File: src/rtl/ctrl_pkg.sv
// Shared types for the RV32I pipeline hazard controller.
// Holds the memory FSM state encoding, the default RAM timeout and the stage-control bundle.
// Pure declarations; no latency, no backpressure.
package ctrl_pkg;

    typedef enum logic [1:0] {
        IDLE = 2'd0,
        WAIT = 2'd1,
        ERR  = 2'd2
    } mem_state_t;

    localparam int RAM_TIMEOUT_DEF = 16;

    typedef struct packed {
        logic pc_stall;
        logic if_id_stall;
        logic id_ex_stall;
        logic ex_mem_stall;
        logic if_id_flush;
        logic id_ex_flush;
    } stage_ctl_t;

endpackage

File: src/rtl/hazard_ctrl_if.sv
// Pipeline-side signal bundle of the hazard controller (decoder/pipe flags in, stage controls out).
// Wires only; no latency.
// The master side drives pipeline status, the slave side (controller) drives stall/flush/RAM request.
interface hazard_ctrl_if #(
    parameter int REG_ADDR_W = 5
);
    logic [REG_ADDR_W-1:0] id_rs1;
    logic [REG_ADDR_W-1:0] id_rs2;
    logic                  id_uses_rs1;
    logic                  id_uses_rs2;
    logic                  id_redirect;
    logic [REG_ADDR_W-1:0] ex_rd;
    logic                  ex_ram_read;
    logic                  mem_access;
    logic                  ram_ack;
    logic                  ram_req;
    logic                  pc_stall;
    logic                  if_id_stall;
    logic                  id_ex_stall;
    logic                  ex_mem_stall;
    logic                  if_id_flush;
    logic                  id_ex_flush;
    logic                  bus_err;

    modport master (
        output id_rs1, id_rs2, id_uses_rs1, id_uses_rs2, id_redirect,
        output ex_rd, ex_ram_read, mem_access, ram_ack,
        input  ram_req, pc_stall, if_id_stall, id_ex_stall, ex_mem_stall,
        input  if_id_flush, id_ex_flush, bus_err
    );

    modport slave (
        input  id_rs1, id_rs2, id_uses_rs1, id_uses_rs2, id_redirect,
        input  ex_rd, ex_ram_read, mem_access, ram_ack,
        output ram_req, pc_stall, if_id_stall, id_ex_stall, ex_mem_stall,
        output if_id_flush, id_ex_flush, bus_err
    );
endinterface

File: src/rtl/mem_handshake_fsm.sv
// Data-RAM req/ack sequencer with timeout; raises mem_stall while an access is outstanding.
// ram_req/mem_stall are combinational from state and inputs; ack releases the stall in the same cycle.
// After RAM_TIMEOUT unacknowledged WAIT cycles it parks in ERR (sticky bus_err) until rst.
module mem_handshake_fsm
    import ctrl_pkg::*;
#(
    parameter int RAM_TIMEOUT = RAM_TIMEOUT_DEF
) (
    input  logic clk,
    input  logic rst,
    input  logic mem_access,
    input  logic ram_ack,
    output logic ram_req,
    output logic mem_stall,
    output logic bus_err
);
    localparam int CNT_W = (RAM_TIMEOUT > 2) ? $clog2(RAM_TIMEOUT) : 1;
    localparam logic [CNT_W-1:0] CNT_LAST = CNT_W'(RAM_TIMEOUT - 1);

    mem_state_t       state, state_nxt;
    logic [CNT_W-1:0] cnt, cnt_nxt;

    always_ff @(posedge clk or posedge rst) begin
        if (rst) begin
            state <= IDLE;
            cnt   <= '0;
        end else begin
            state <= state_nxt;
            cnt   <= cnt_nxt;
        end
    end

    always_comb begin
        state_nxt = state;
        cnt_nxt   = cnt;
        ram_req   = 1'b0;
        mem_stall = 1'b0;
        case (state)
            IDLE: begin
                if (mem_access) begin
                    ram_req = 1'b1;
                    if (!ram_ack) begin
                        mem_stall = 1'b1;
                        state_nxt = WAIT;
                        cnt_nxt   = '0;
                    end
                end
            end
            WAIT: begin
                ram_req = 1'b1;
                // A late ack wins over the timeout in the final WAIT cycle.
                if (ram_ack) begin
                    state_nxt = IDLE;
                    cnt_nxt   = '0;
                end else begin
                    mem_stall = 1'b1;
                    if (cnt == CNT_LAST) begin
                        state_nxt = ERR;
                    end else begin
                        cnt_nxt = cnt + CNT_W'(1);
                    end
                end
            end
            ERR: begin
                mem_stall = 1'b1;
            end
            default: begin
                state_nxt = IDLE;
            end
        endcase
        if (rst) begin
            ram_req   = 1'b0;
            mem_stall = 1'b0;
        end
    end

    assign bus_err = (state == ERR);

endmodule

File: src/rtl/hazard_ctrl.sv
// RV32I 5-stage hazard controller: memory-wait stalls, load-use bubble, redirect flushes.
// All stage controls are combinational (zero latency); redirects seen during a stall are held and flushed on release.
// Priority: memory stall/ERR, then redirect (incl. pending), then load-use. HAZARD_CTRL_PERF_EN adds perf counters.
module hazard_ctrl
    import ctrl_pkg::*;
#(
    parameter int RAM_TIMEOUT = RAM_TIMEOUT_DEF,
    parameter int REG_ADDR_W  = 5
) (
    input  logic          clk,
    input  logic          rst,
    hazard_ctrl_if.slave  bus
`ifdef HAZARD_CTRL_PERF_EN
    ,
    output logic [31:0]   perf_stall_cycles,
    output logic [31:0]   perf_flush_count
`endif
);
    logic                  mem_stall;
    logic                  pend_redirect;
    logic                  lu;
    logic                  redirect_now;
    logic [REG_ADDR_W-1:0] ex_rd;
    stage_ctl_t            ctl;

    mem_handshake_fsm #(
        .RAM_TIMEOUT (RAM_TIMEOUT)
    ) u_mem_fsm (
        .clk        (clk),
        .rst        (rst),
        .mem_access (bus.mem_access),
        .ram_ack    (bus.ram_ack),
        .ram_req    (bus.ram_req),
        .mem_stall  (mem_stall),
        .bus_err    (bus.bus_err)
    );

    assign ex_rd = bus.ex_rd;
    assign lu = bus.ex_ram_read && (ex_rd != '0) &&
                ((bus.id_uses_rs1 && (bus.id_rs1 == ex_rd)) ||
                 (bus.id_uses_rs2 && (bus.id_rs2 == ex_rd)));
    assign redirect_now = bus.id_redirect || pend_redirect;

    // A redirect arriving while frozen must survive until the pipe moves again.
    always_ff @(posedge clk or posedge rst) begin
        if (rst) begin
            pend_redirect <= 1'b0;
        end else if (mem_stall) begin
            pend_redirect <= pend_redirect || bus.id_redirect;
        end else begin
            pend_redirect <= 1'b0;
        end
    end

    always_comb begin
        ctl = '0;
        if (rst) begin
            ctl = '0;
        end else if (mem_stall) begin
            ctl.pc_stall     = 1'b1;
            ctl.if_id_stall  = 1'b1;
            ctl.id_ex_stall  = 1'b1;
            ctl.ex_mem_stall = 1'b1;
        end else if (redirect_now) begin
            ctl.if_id_flush = 1'b1;
            ctl.id_ex_flush = lu;
        end else if (lu) begin
            ctl.pc_stall    = 1'b1;
            ctl.if_id_stall = 1'b1;
            ctl.id_ex_flush = 1'b1;
        end
    end

    assign bus.pc_stall     = ctl.pc_stall;
    assign bus.if_id_stall  = ctl.if_id_stall;
    assign bus.id_ex_stall  = ctl.id_ex_stall;
    assign bus.ex_mem_stall = ctl.ex_mem_stall;
    assign bus.if_id_flush  = ctl.if_id_flush;
    assign bus.id_ex_flush  = ctl.id_ex_flush;

`ifdef HAZARD_CTRL_PERF_EN
    always_ff @(posedge clk or posedge rst) begin
        if (rst) begin
            perf_stall_cycles <= '0;
            perf_flush_count  <= '0;
        end else begin
            if (ctl.pc_stall)    perf_stall_cycles <= perf_stall_cycles + 32'd1;
            if (ctl.if_id_flush) perf_flush_count  <= perf_flush_count + 32'd1;
        end
    end
`endif

endmodule

File: src/flat_wrapper.sv
// flat-port wrapper written by rule: the top's interface ports become plain ports
module hazard_ctrl_flat import ctrl_pkg::*;
#(
    parameter int RAM_TIMEOUT = RAM_TIMEOUT_DEF,
    parameter int REG_ADDR_W  = 5
)
  (clk, rst, bus_id_rs1, bus_id_rs2, bus_id_uses_rs1, bus_id_uses_rs2, bus_id_redirect, bus_ex_rd, bus_ex_ram_read, bus_mem_access, bus_ram_ack, bus_ram_req, bus_pc_stall, bus_if_id_stall, bus_id_ex_stall, bus_ex_mem_stall, bus_if_id_flush, bus_id_ex_flush, bus_bus_err);
  hazard_ctrl_if #(.REG_ADDR_W(REG_ADDR_W)) bus_i ();
  input  logic clk;
  input  logic rst;
  input wire logic [$bits(bus_i.id_rs1)-1:0] bus_id_rs1;
  input wire logic [$bits(bus_i.id_rs2)-1:0] bus_id_rs2;
  input wire logic [$bits(bus_i.id_uses_rs1)-1:0] bus_id_uses_rs1;
  input wire logic [$bits(bus_i.id_uses_rs2)-1:0] bus_id_uses_rs2;
  input wire logic [$bits(bus_i.id_redirect)-1:0] bus_id_redirect;
  input wire logic [$bits(bus_i.ex_rd)-1:0] bus_ex_rd;
  input wire logic [$bits(bus_i.ex_ram_read)-1:0] bus_ex_ram_read;
  input wire logic [$bits(bus_i.mem_access)-1:0] bus_mem_access;
  input wire logic [$bits(bus_i.ram_ack)-1:0] bus_ram_ack;
  output wire logic [$bits(bus_i.ram_req)-1:0] bus_ram_req;
  output wire logic [$bits(bus_i.pc_stall)-1:0] bus_pc_stall;
  output wire logic [$bits(bus_i.if_id_stall)-1:0] bus_if_id_stall;
  output wire logic [$bits(bus_i.id_ex_stall)-1:0] bus_id_ex_stall;
  output wire logic [$bits(bus_i.ex_mem_stall)-1:0] bus_ex_mem_stall;
  output wire logic [$bits(bus_i.if_id_flush)-1:0] bus_if_id_flush;
  output wire logic [$bits(bus_i.id_ex_flush)-1:0] bus_id_ex_flush;
  output wire logic [$bits(bus_i.bus_err)-1:0] bus_bus_err;
  assign bus_i.id_rs1 = bus_id_rs1;
  assign bus_i.id_rs2 = bus_id_rs2;
  assign bus_i.id_uses_rs1 = bus_id_uses_rs1;
  assign bus_i.id_uses_rs2 = bus_id_uses_rs2;
  assign bus_i.id_redirect = bus_id_redirect;
  assign bus_i.ex_rd = bus_ex_rd;
  assign bus_i.ex_ram_read = bus_ex_ram_read;
  assign bus_i.mem_access = bus_mem_access;
  assign bus_i.ram_ack = bus_ram_ack;
  assign bus_ram_req = bus_i.ram_req;
  assign bus_pc_stall = bus_i.pc_stall;
  assign bus_if_id_stall = bus_i.if_id_stall;
  assign bus_id_ex_stall = bus_i.id_ex_stall;
  assign bus_ex_mem_stall = bus_i.ex_mem_stall;
  assign bus_if_id_flush = bus_i.if_id_flush;
  assign bus_id_ex_flush = bus_i.id_ex_flush;
  assign bus_bus_err = bus_i.bus_err;
  hazard_ctrl #(.RAM_TIMEOUT(RAM_TIMEOUT), .REG_ADDR_W(REG_ADDR_W)) u_core (.clk(clk), .rst(rst), .bus(bus_i));
endmodule
File: config.mk
export PLATFORM = ihp-sg13g2
export DESIGN_NAME = hazard_ctrl_flat
export DESIGN_NICKNAME = d
export VERILOG_FILES = /design/src/rtl/ctrl_pkg.sv /design/src/rtl/hazard_ctrl_if.sv /design/src/rtl/mem_handshake_fsm.sv /design/src/rtl/hazard_ctrl.sv /design/src/flat_wrapper.sv
export SDC_FILE = /design/constraint.sdc
export NUM_CORES = 1
export LEC_CHECK = 0
export ABC_CLOCK_PERIOD_IN_PS = 1200
export BUFFER_PORTS_ARGS = -buffer_cell sg13g2_buf_2
export CAP_MARGIN = 20
export CORE_AREA = 18 18 81 84
export DETAILED_ROUTE_END_ITERATION = 10
export DIE_AREA = 0 0 99 102
export PLACE_DENSITY = 0.6
export SLEW_MARGIN = 40
export SYNTH_ARGS = -nofsm -noshare
export SYNTH_HDL_FRONTEND = slang
export SYNTH_SLANG_ARGS = --single-unit
export TNS_END_PERCENT = 30
File: constraint.sdc
create_clock -name clk -period 1.2 [get_ports clk]
set_clock_uncertainty 0.05 [all_clocks]
set_input_delay 0.18 -clock clk [delete_from_list [all_inputs] [get_ports clk]]
set_output_delay 0.18 -clock clk [all_outputs]
set_load 0.005 [all_outputs]
==> flow_metrics.tcl, run 1 <==
set metrics [dict create \
    final_cell_mix "buf_2, inv_1, xor2_1" \
    post-synth-top-area-cell "dfrbpq_1" \
    drt-pass1-iter-count 4 \
    place_ws_ns 0.0224 \
    p_per_area_mw_per_mm2 394 \
    tightest_slew_ns 0.217 \
    grt_pass1_vias 656 \
    yosys-top-cells-area "dfrbpq_1, xor2_1, inv_1" \
    syn_inst 72 \
    clockBufferDepth 2 \
    fin_area_mm2 0.00147 \
    drtIter0Drc 29 \
    required_ns 0.97 \
    placed_area_mm2 0.00126 \
    start_kind "register" \
    synth-xor-area-share_pct 14.5 \
    synth-simple-area-share_pct 29.1 \
    routed-via-count 620 \
    hp-class "in2reg" \
    route.metal3.wl_um 1270 \
    regArea_um2 347 \
    worstSetupPathType "reg2out" \
    fp.dieH_um 102 \
    htreeDepth 1 \
    gr-total-overflow 0 \
    relSlewSlack_pct 91.3 \
    avgSynthCellArea_um2 13.9 \
    synth.area.mux_share_pct 0 \
    io_buffers 30 \
    clkTransAtPathRegs_ns 0.04 \
    final_common_cell "buf_2" \
    gp_congestion 0.604 \
    grtUsageTotal_pct 3.82 \
    tap_cells 0 \
    cts_tree "done" \
    crit_path_end_kind "primary output" \
    cp.arrival_ns 0.89 \
    grt_pass1_wl_um 4080 \
    wl_metal2_um 1360 \
    ys_types 26 \
    dr_wl_metal4_um 50 \
    synth_compound_area_share_pct 13.0 \
    fin_ws_ns 0.0751 \
    wl_per_cell_um 24.0 \
    ys_ff_latch 7 \
    fin_crit_sh_pct 93.7 \
    max_freq_mhz 889 \
    drive_above_1_share_pct 40.2 \
    fin_setup_tns_ns 0 \
    cp_max_fo 3 \
    grt_max_degree 9 \
    final-setup-viol-count 0 \
    clk_latency_ns 0.15 \
    synth_fp_nets 95 \
    multi_input_area_um2 602 \
    io_pins 31 \
    n_antenna_cell 0 \
    p_total_mw 0.579 \
    num_rows 17 \
    dieArea_mm2 0.0101 \
    fin_nets 136 \
    path_buf_inv 1 \
    drtAntennaViolNets 0 \
    synth_comb_area_leader "simple AND/OR/NAND/NOR gates" \
    clockRootBuffer "buf_2" \
    cp_common_cell "o21ai_1" \
    status "finished, final reports clean" \
    post-route-min-period_ns 1.12 \
    routed_wl_um 2690 \
    maxSlewViolCount 0 \
    cp_slowest_cell "dfrbpq_2" \
    initial_utilization_pct 25.0 \
    yosysWarnings 1 \
    antenna_found_initial 0 \
    fillers 277 \
    clock_sink_count 7 \
    finalHoldViolCount 0 \
    stdcell_count 112 \
    crit_chain "or2_1 > o21ai_1 > nand2_2 > o21ai_1 > buf_2" \
    syn_to_final_growth_pct 46.5 \
    drv_fanout 0 \
    ir_drop_mv 1.34 \
    seq_area_frac_synth_pct 34.2 \
    crit_family "compound AO/OA/AOI/OAI gates" \
    core-area_mm2 0.00401 \
    dpl.cell_count 102 \
    dp_hpwl_um 2130 \
    die_w_um 99 \
    synth_top_area_share_pct 34.2 \
    drcViolationCount 0 \
    max_stage_delay_ns 0.19 \
    synth_area_mm2 0.00100 \
    cap_violations 0 \
    cts_buffers 3 \
    via_per_inst 5.54 \
    worst_hold_slack_ns 0.199 \
    p_leak_nw 165 \
    fin_util_pct 36.7 \
]
-- cells in the mapped netlist, drive strengths merged --
library cell / number
nand3: 1
nor3: 4
or4: 1
xor2: 8
o21ai: 4
nand2: 6
and3: 1
nor4: 4
nand4: 2
dfrbpq: 7
a22oi: 4
nor2: 5
xnor2: 2
nand2b: 3
or2: 1
buf: 3
a221oi: 1
nor2b: 1
and2: 2
a21o: 1
inv: 9
a21oi: 2
-- state kept, by name, indices dropped and copies added, names as in the netlist --
name	flops
u_core.u_mem_fsm.state	2
u_core.u_mem_fsm.cnt	4
u_core.pend_redirect	1
-- worst min-delay path, cell delays in order --
cell    delay (ns)
buf_2         0.06
nor2_1        0.04
nor2_1        0.05
-- final timing paths --
kind / from / depth (start not counted) / end / slack, ns
worst max-delay path: u_core.u_mem_fsm.state[1] / 5 / bus_if_id_stall / 0.08
worst min-delay path: bus_id_redirect / 3 / u_core.pend_redirect / 0.20
worst max register to register: u_core.u_mem_fsm.cnt[0] / 4 / u_core.u_mem_fsm.cnt[1] / 0.11
worst min register to register: u_core.u_mem_fsm.cnt[2] / 2 / u_core.u_mem_fsm.cnt[2] / 0.26
max in group asynchronous: rst / 3 / u_core.u_mem_fsm.cnt[1] / 0.60
min in group asynchronous: rst / 3 / u_core.u_mem_fsm.state[0] / 0.47
-- timing repair --
action | CTS | global route
endpoints found under the hold margin | 0 | 0
hold buffers | 0 | 0
gates resized for setup | 3 | 11
pin swaps | 1 | 12
setup endpoints to repair | 3 | 4
setup buffers | 0 | 6
-- power breakdown --
part | internal (mW) | switching (mW)
registers | 0.333 | 0.0104
logic | 0.0724 | 0.0564
clock network | 0.0519 | 0.0545
total | 0.458 | 0.121
-- per-layer routing --
metal   vias to the layer above  global-route usage, %  share of wire (%)
Metal1                      331                      -                  -
Metal2                      274                   8.84                 51
Metal3                       15                   6.61                 47
Metal4                        0                      0                1.9
Metal5                        -                      0                  0
-- area by class of cell --
type | instances | share of cell area, %
multi-input cells | 53 | 41.0
repair buffers | 39 | 29.5
clock buffers | 3 | 1.85
inverters | 9 | 3.70
flip-flops and latches | 7 | 23.6
clock inverters | 1 | 0.370
-- kinds of logic (layout without fill, tap and decap cells) --
kind of cell	Yosys count	count (layout)
simple gates	31	31
xor+xnor	10	10
buf+inv	12	52
flops	7	7
compound gates	12	12
(Power assumes the default switching activity.)
==> run 2, diff against run 1 <==
ABC_CLOCK_PERIOD_IN_PS = 960   (was 1200)
PLACE_DENSITY = 0.62   (was 0.6)
clock period = 0.96 ns   (was 1.2 ns; I/O delays follow)
==> run 2 against run 1 <==
The run now ends with negative setup slack unresolved. Critical endpoint is now bus_id_ex_flush. Core utilization up 2.3 points. Die area unchanged. Sequential power up 23%. Combinational power rose by 42%. Total power is 27% higher. Clock-buffer cell count unchanged.
==> flow_metrics.tcl, run 2 (synthesis gave the netlist of run 1 again) <==
set metrics [dict create \
    grt_pass1_vias 646 \
    wl_per_cell_um 22.4 \
    cts_buffers 3 \
    violations "negative setup slack" \
    routed-via-count 615 \
    crit_path_end_kind "primary output" \
    clock_sink_count 7 \
    worstSetupPathType "in2out" \
    tap_cells 0 \
    placed_area_mm2 0.00135 \
    status "finished with violations" \
    syn_to_final_growth_pct 55.7 \
    cts_tree "done" \
    core-area_mm2 0.00401 \
    io_pins 31 \
    rsz0062_at_grt "true" \
    die_w_um 99 \
    dieArea_mm2 0.0101 \
    tightest_slew_ns 0.202 \
    drtIter0Drc 37 \
    dpl.cell_count 115 \
    holdBufCountCts 0 \
    drcViolationCount 0 \
    num_rows 17 \
    dp_hpwl_um 2210 \
    p_leak_nw 159 \
    top_register "u_core.u_mem_fsm.cnt" \
    ir_drop_mv 2.95 \
    antenna_found_initial 0 \
    final-setup-viol-count 6 \
    relSlewSlack_pct 91.9 \
    htreeDepth 1 \
    grt_pass1_wl_um 4130 \
    maxSlewViolCount 0 \
    initial_utilization_pct 25.0 \
    post-route-min-period_ns 1.14 \
    fin_nets 145 \
    grt_max_degree 9 \
    grtUsageTotal_pct 3.82 \
    final_common_cell "buf_2" \
    fin_ws_ns -0.179 \
    fin_crit_sh_pct 119 \
    clockRootBuffer "buf_2" \
    drtAntennaViolNets 0 \
    clockBufferDepth 2 \
    n_antenna_cell 0 \
    cp.arrival_ns 0.94 \
    via_per_inst 5.08 \
    finalHoldViolCount 0 \
    gr-total-overflow 0 \
    cp_max_fo 2 \
    start_kind "input pin" \
    hp-class "in2reg" \
    drv_fanout 0 \
    required_ns 0.77 \
    clk_latency_ns 0.15 \
    drt-pass1-iter-count 4 \
    reg_top3 "u_core.u_mem_fsm.cnt: 4 flops, u_core.u_mem_fsm.state: 2 flops, u_core.pend_redirect: 1 flops" \
    io_buffers 30 \
    p_per_area_mw_per_mm2 471 \
    largest_reg_flops 4 \
    routed_wl_um 2720 \
    clkTransAtPathRegs_ns 0.04 \
    max_freq_mhz 878 \
    drive_above_1_share_pct 38.0 \
    fin_area_mm2 0.00156 \
    stdcell_count 121 \
    cap_violations 0 \
    final_cell_mix "buf_2, buf_1, inv_1, xor2_1" \
    gp_congestion 0.579 \
    fp.dieH_um 102 \
]
==> run 2: cell types whose count changed in the layout (fill, tap and decap cells not counted), sizes merged <==
cell | before | now
buf | 42 | 51
==> run 2: layout make-up <==
type | instances | area, um2
Clock inverter | 1 | 5.44
Fill cell | 279 | 2450
Multi-Input combinational cell | 53 | 604
Timing Repair Buffer | 48 | 523
Sequential cell | 7 | 347
Clock buffer | 3 | 27.2
Inverter | 9 | 56.2
==> run 2: timing repair <==
item / CTS / global route
setup buffers: 1 / 1
resized for setup: 8 / 9
endpoints found under the setup margin: 6 / 8
pin swaps: 11 / 4
==> run 2: path summary, 6_finish.rpt <==
kind / startpoint / to / slack [ns] / depth (start not counted)
worst max-delay path: bus_id_rs1[2] / bus_id_ex_flush / -0.18 / 7
worst min-delay path: bus_ram_ack / u_core.u_mem_fsm.state[0] / 0.16 / 3
worst max register to register: u_core.u_mem_fsm.cnt[3] / u_core.u_mem_fsm.cnt[1] / 0.06 / 4
worst min register to register: u_core.u_mem_fsm.cnt[2] / u_core.u_mem_fsm.cnt[2] / 0.25 / 2
max in group asynchronous: rst / u_core.u_mem_fsm.state[1] / 0.40 / 3
min in group asynchronous: rst / u_core.u_mem_fsm.cnt[0] / 0.44 / 3
==> run 2: power breakdown <==
part           internal (mW)  switching (mW)
combinational          0.103          0.0798
sequential             0.417         0.00628
clock                 0.0647          0.0652
==> run 2: through the flow <==
stage | util (%) | hold slack (ns) | setup WS [ns] | setup TNS (ns) | power, mW
floorplan | - | 0.222 | 0.0276 | 0 | 0.506
global placement | 33.8 | 0.247 | -0.102 | -0.291 | 0.573
detailed placement | 33.8 | 0.240 | -0.162 | -0.460 | 0.577
CTS | 37.1 | 0.153 | -0.111 | -0.474 | 0.721
global route | 39.0 | 0.164 | -0.223 | -1.01 | 0.764
finish | 39.0 | 0.161 | -0.179 | -0.619 | 0.736
==> run 2: critical path, stage by stage <==
cell and delay (ns):
buf_2 0.06, xor2_1 0.11, nor4_2 0.18, a22oi_1 0.13, buf_1 0.10, nor4_2 0.11, buf_2 0.11
==> run 2: routing by layer <==
| layer | vias up | wire [um] | GRT usage [%] |
|---|---|---|---|
| Metal1 | 350 | - | - |
| Metal4 | 0 | 21 | 0 |
| Metal5 | - | 0 | 0 |
| Metal2 | 255 | 1670 | 10.9 |
| Metal3 | 10 | 1030 | 5.02 |
==> run 3, diff against run 2 <==
CORE_AREA = not set   (was 18 18 81 84)
CORE_UTILIZATION = 25   (was not set)
DIE_AREA = not set   (was 0 0 99 102)
PLACE_DENSITY = 0.61   (was 0.62)
==> run 3 against run 2 <==
The flow still finishes with violations (negative setup slack). Wire length decreased by 3.7%. Final area down 4.8%. Die area fell by 4.2%. Sequential cell count did not move. Critical path type is now reg2out. Critical endpoint is now bus_pc_stall. Largest power group unchanged. Highest routed layer unchanged.
==> flow_metrics.tcl, run 3 (synthesis gave the netlist of run 1 again) <==
set metrics [dict create \
    route.metal3.wl_um 1170 \
    fin_crit_sh_pct 110 \
    cp_max_fo 3 \
    clkTransAtPathRegs_ns 0.05 \
    dp_hpwl_um 2210 \
    combPwrFrac_pct 22.9 \
    ir_drop_mv 1.28 \
    drt-pass1-iter-count 4 \
    gr-total-overflow 0 \
    htreeDepth 1 \
    syn_to_final_growth_pct 48.3 \
    drtAntennaViolNets 0 \
    initial_utilization_pct 26.4 \
    core-area_mm2 0.00380 \
    cp_slowest_cell "dfrbpq_2" \
    fin_setup_tns_ns -0.441 \
    switchingPower_mw 0.160 \
    largest_reg_flops 4 \
    die_w_um 98.4 \
    dr_wl_metal4_um 30 \
    power_frac_clock_pct 19.2 \
    cts_buffers 3 \
    holdBufCountCts 0 \
    num_rows 16 \
    start_kind "register" \
    antenna_found_initial 0 \
    io_pins 31 \
    fin_nets 148 \
    top_layer_used "Metal4" \
    crit_path_end_kind "primary output" \
    cts_tree "done" \
    fin_ws_ns -0.0919 \
    status "finished with violations" \
    maxSlewViolCount 0 \
    hp-class "in2reg" \
    max_freq_mhz 951 \
    fillers 259 \
    dieArea_mm2 0.00967 \
    post-route-min-period_ns 1.05 \
    cap_violations 0 \
    clockRootBuffer "buf_2" \
    tightest_slew_ns 0.200 \
    stdcell_count 124 \
    routed-via-count 644 \
    top_register "u_core.u_mem_fsm.cnt" \
    reg_top3 "u_core.u_mem_fsm.cnt: 4 flops, u_core.u_mem_fsm.state: 2 flops, u_core.pend_redirect: 1 flops" \
    wl_metal2_um 1420 \
    n_antenna_cell 0 \
    drive_above_1_share_pct 37.1 \
    power.internal_mw 0.568 \
    grtUsageTotal_pct 4.18 \
    dpl.cell_count 117 \
    crit_chain "or2_1 > o21ai_1 > nand2_2 > o21ai_1 > buf_2" \
    required_ns 0.77 \
    gp_congestion 0.567 \
    max_stage_delay_ns 0.20 \
    power_frac_seq_pct 58.0 \
    swShare_pct 22.0 \
    final-setup-viol-count 6 \
    worstSetupPathType "reg2out" \
    grt_pass1_wl_um 4360 \
    grt_max_degree 9 \
    p_leak_nw 150 \
    grt_pass1_vias 709 \
    rsz0062_at_grt "true" \
    tap_cells 0 \
    drcViolationCount 0 \
    io_buffers 30 \
    p_per_area_mw_per_mm2 489 \
    drv_fanout 0 \
    drtIter0Drc 39 \
    clk_latency_ns 0.15 \
    clockBufferDepth 2 \
    final_cell_mix "buf_2, buf_1, inv_1" \
    violations "negative setup slack" \
    cp_common_cell "o21ai_1" \
    finalHoldViolCount 0 \
    fp.dieH_um 98.4 \
    cp.arrival_ns 0.86 \
    final_common_cell "buf_2" \
    via_per_inst 5.19 \
    relSlewSlack_pct 92.0 \
    clock_sink_count 7 \
    placed_area_mm2 0.00137 \
    routed_wl_um 2620 \
    fin_area_mm2 0.00149 \
    wl_per_cell_um 21.1 \
]
==> run 3: critical path, delay by kind of cell (launching register included) <==
kind            cells  cell delay [ns]
buf+inv             1             0.11
simple gates        2             0.19
flops               1             0.20
compound gates      2             0.20
==> run 3: routing by layer <==
metal,vias up,GRT usage (%)
Metal4,0,0
Metal5,-,0
Metal2,282,10.8
Metal3,7,6.42
Metal1,355,-
==> run 3: metrics by stage <==
step                setup WS [ns]  hold WS [ns]  util [%]  total power [mW]
detailed placement         -0.166         0.252      36.0             0.579
global route               -0.152         0.164      39.1             0.767
global placement          -0.0933         0.242      36.0             0.576
floorplan                  0.0276         0.222         -             0.506
finish                    -0.0919         0.149      39.1             0.728
CTS                        -0.113         0.148      38.4             0.727
==> run 3: what timing repair did <==
item                                    CTS  global route
setup buffers                             2             1
endpoints found under the setup margin    7             8
endpoints found under the hold margin     0             0
pin swaps                                 5             8
resized for setup                         8             3
==> run 3: cell type report <==
| type | instances | area [um2] | share of cell area, % |
|---|---|---|---|
| timing repair buffer | 51 | 443 | 29.8 |
| clock inverter | 1 | 5.44 | 0.366 |
| clock buffer | 3 | 27.2 | 1.83 |
| sequential | 7 | 347 | 23.3 |
| multi-input combinational | 53 | 611 | 41.1 |
| inverter | 9 | 54.4 | 3.66 |
==> run 3: path summary, 6_finish.rpt <==
check	start	endpoint	slack [ns]	depth (start not counted)
setup / recovery	u_core.u_mem_fsm.state[1]	bus_pc_stall	-0.09	5
hold / removal	bus_id_redirect	u_core.pend_redirect	0.15	3
setup reg to reg	u_core.u_mem_fsm.state[0]	u_core.u_mem_fsm.cnt[1]	0.04	5
hold reg to reg	u_core.u_mem_fsm.cnt[2]	u_core.u_mem_fsm.cnt[2]	0.27	2
max in group asynchronous	rst	u_core.u_mem_fsm.cnt[3]	0.41	3
min in group asynchronous	rst	u_core.u_mem_fsm.state[0]	0.43	3
==> run 3: power groups by stage <==
stage                     Combinational [mW]  Sequential, mW  Clock (mW)
after floorplan                       0.0769           0.429           0
after detailed placement               0.153           0.426           0
after global routing                   0.184           0.422       0.161
final                                  0.166           0.422       0.139
after CTS                              0.162           0.422       0.144
after global placement                 0.150           0.425           0
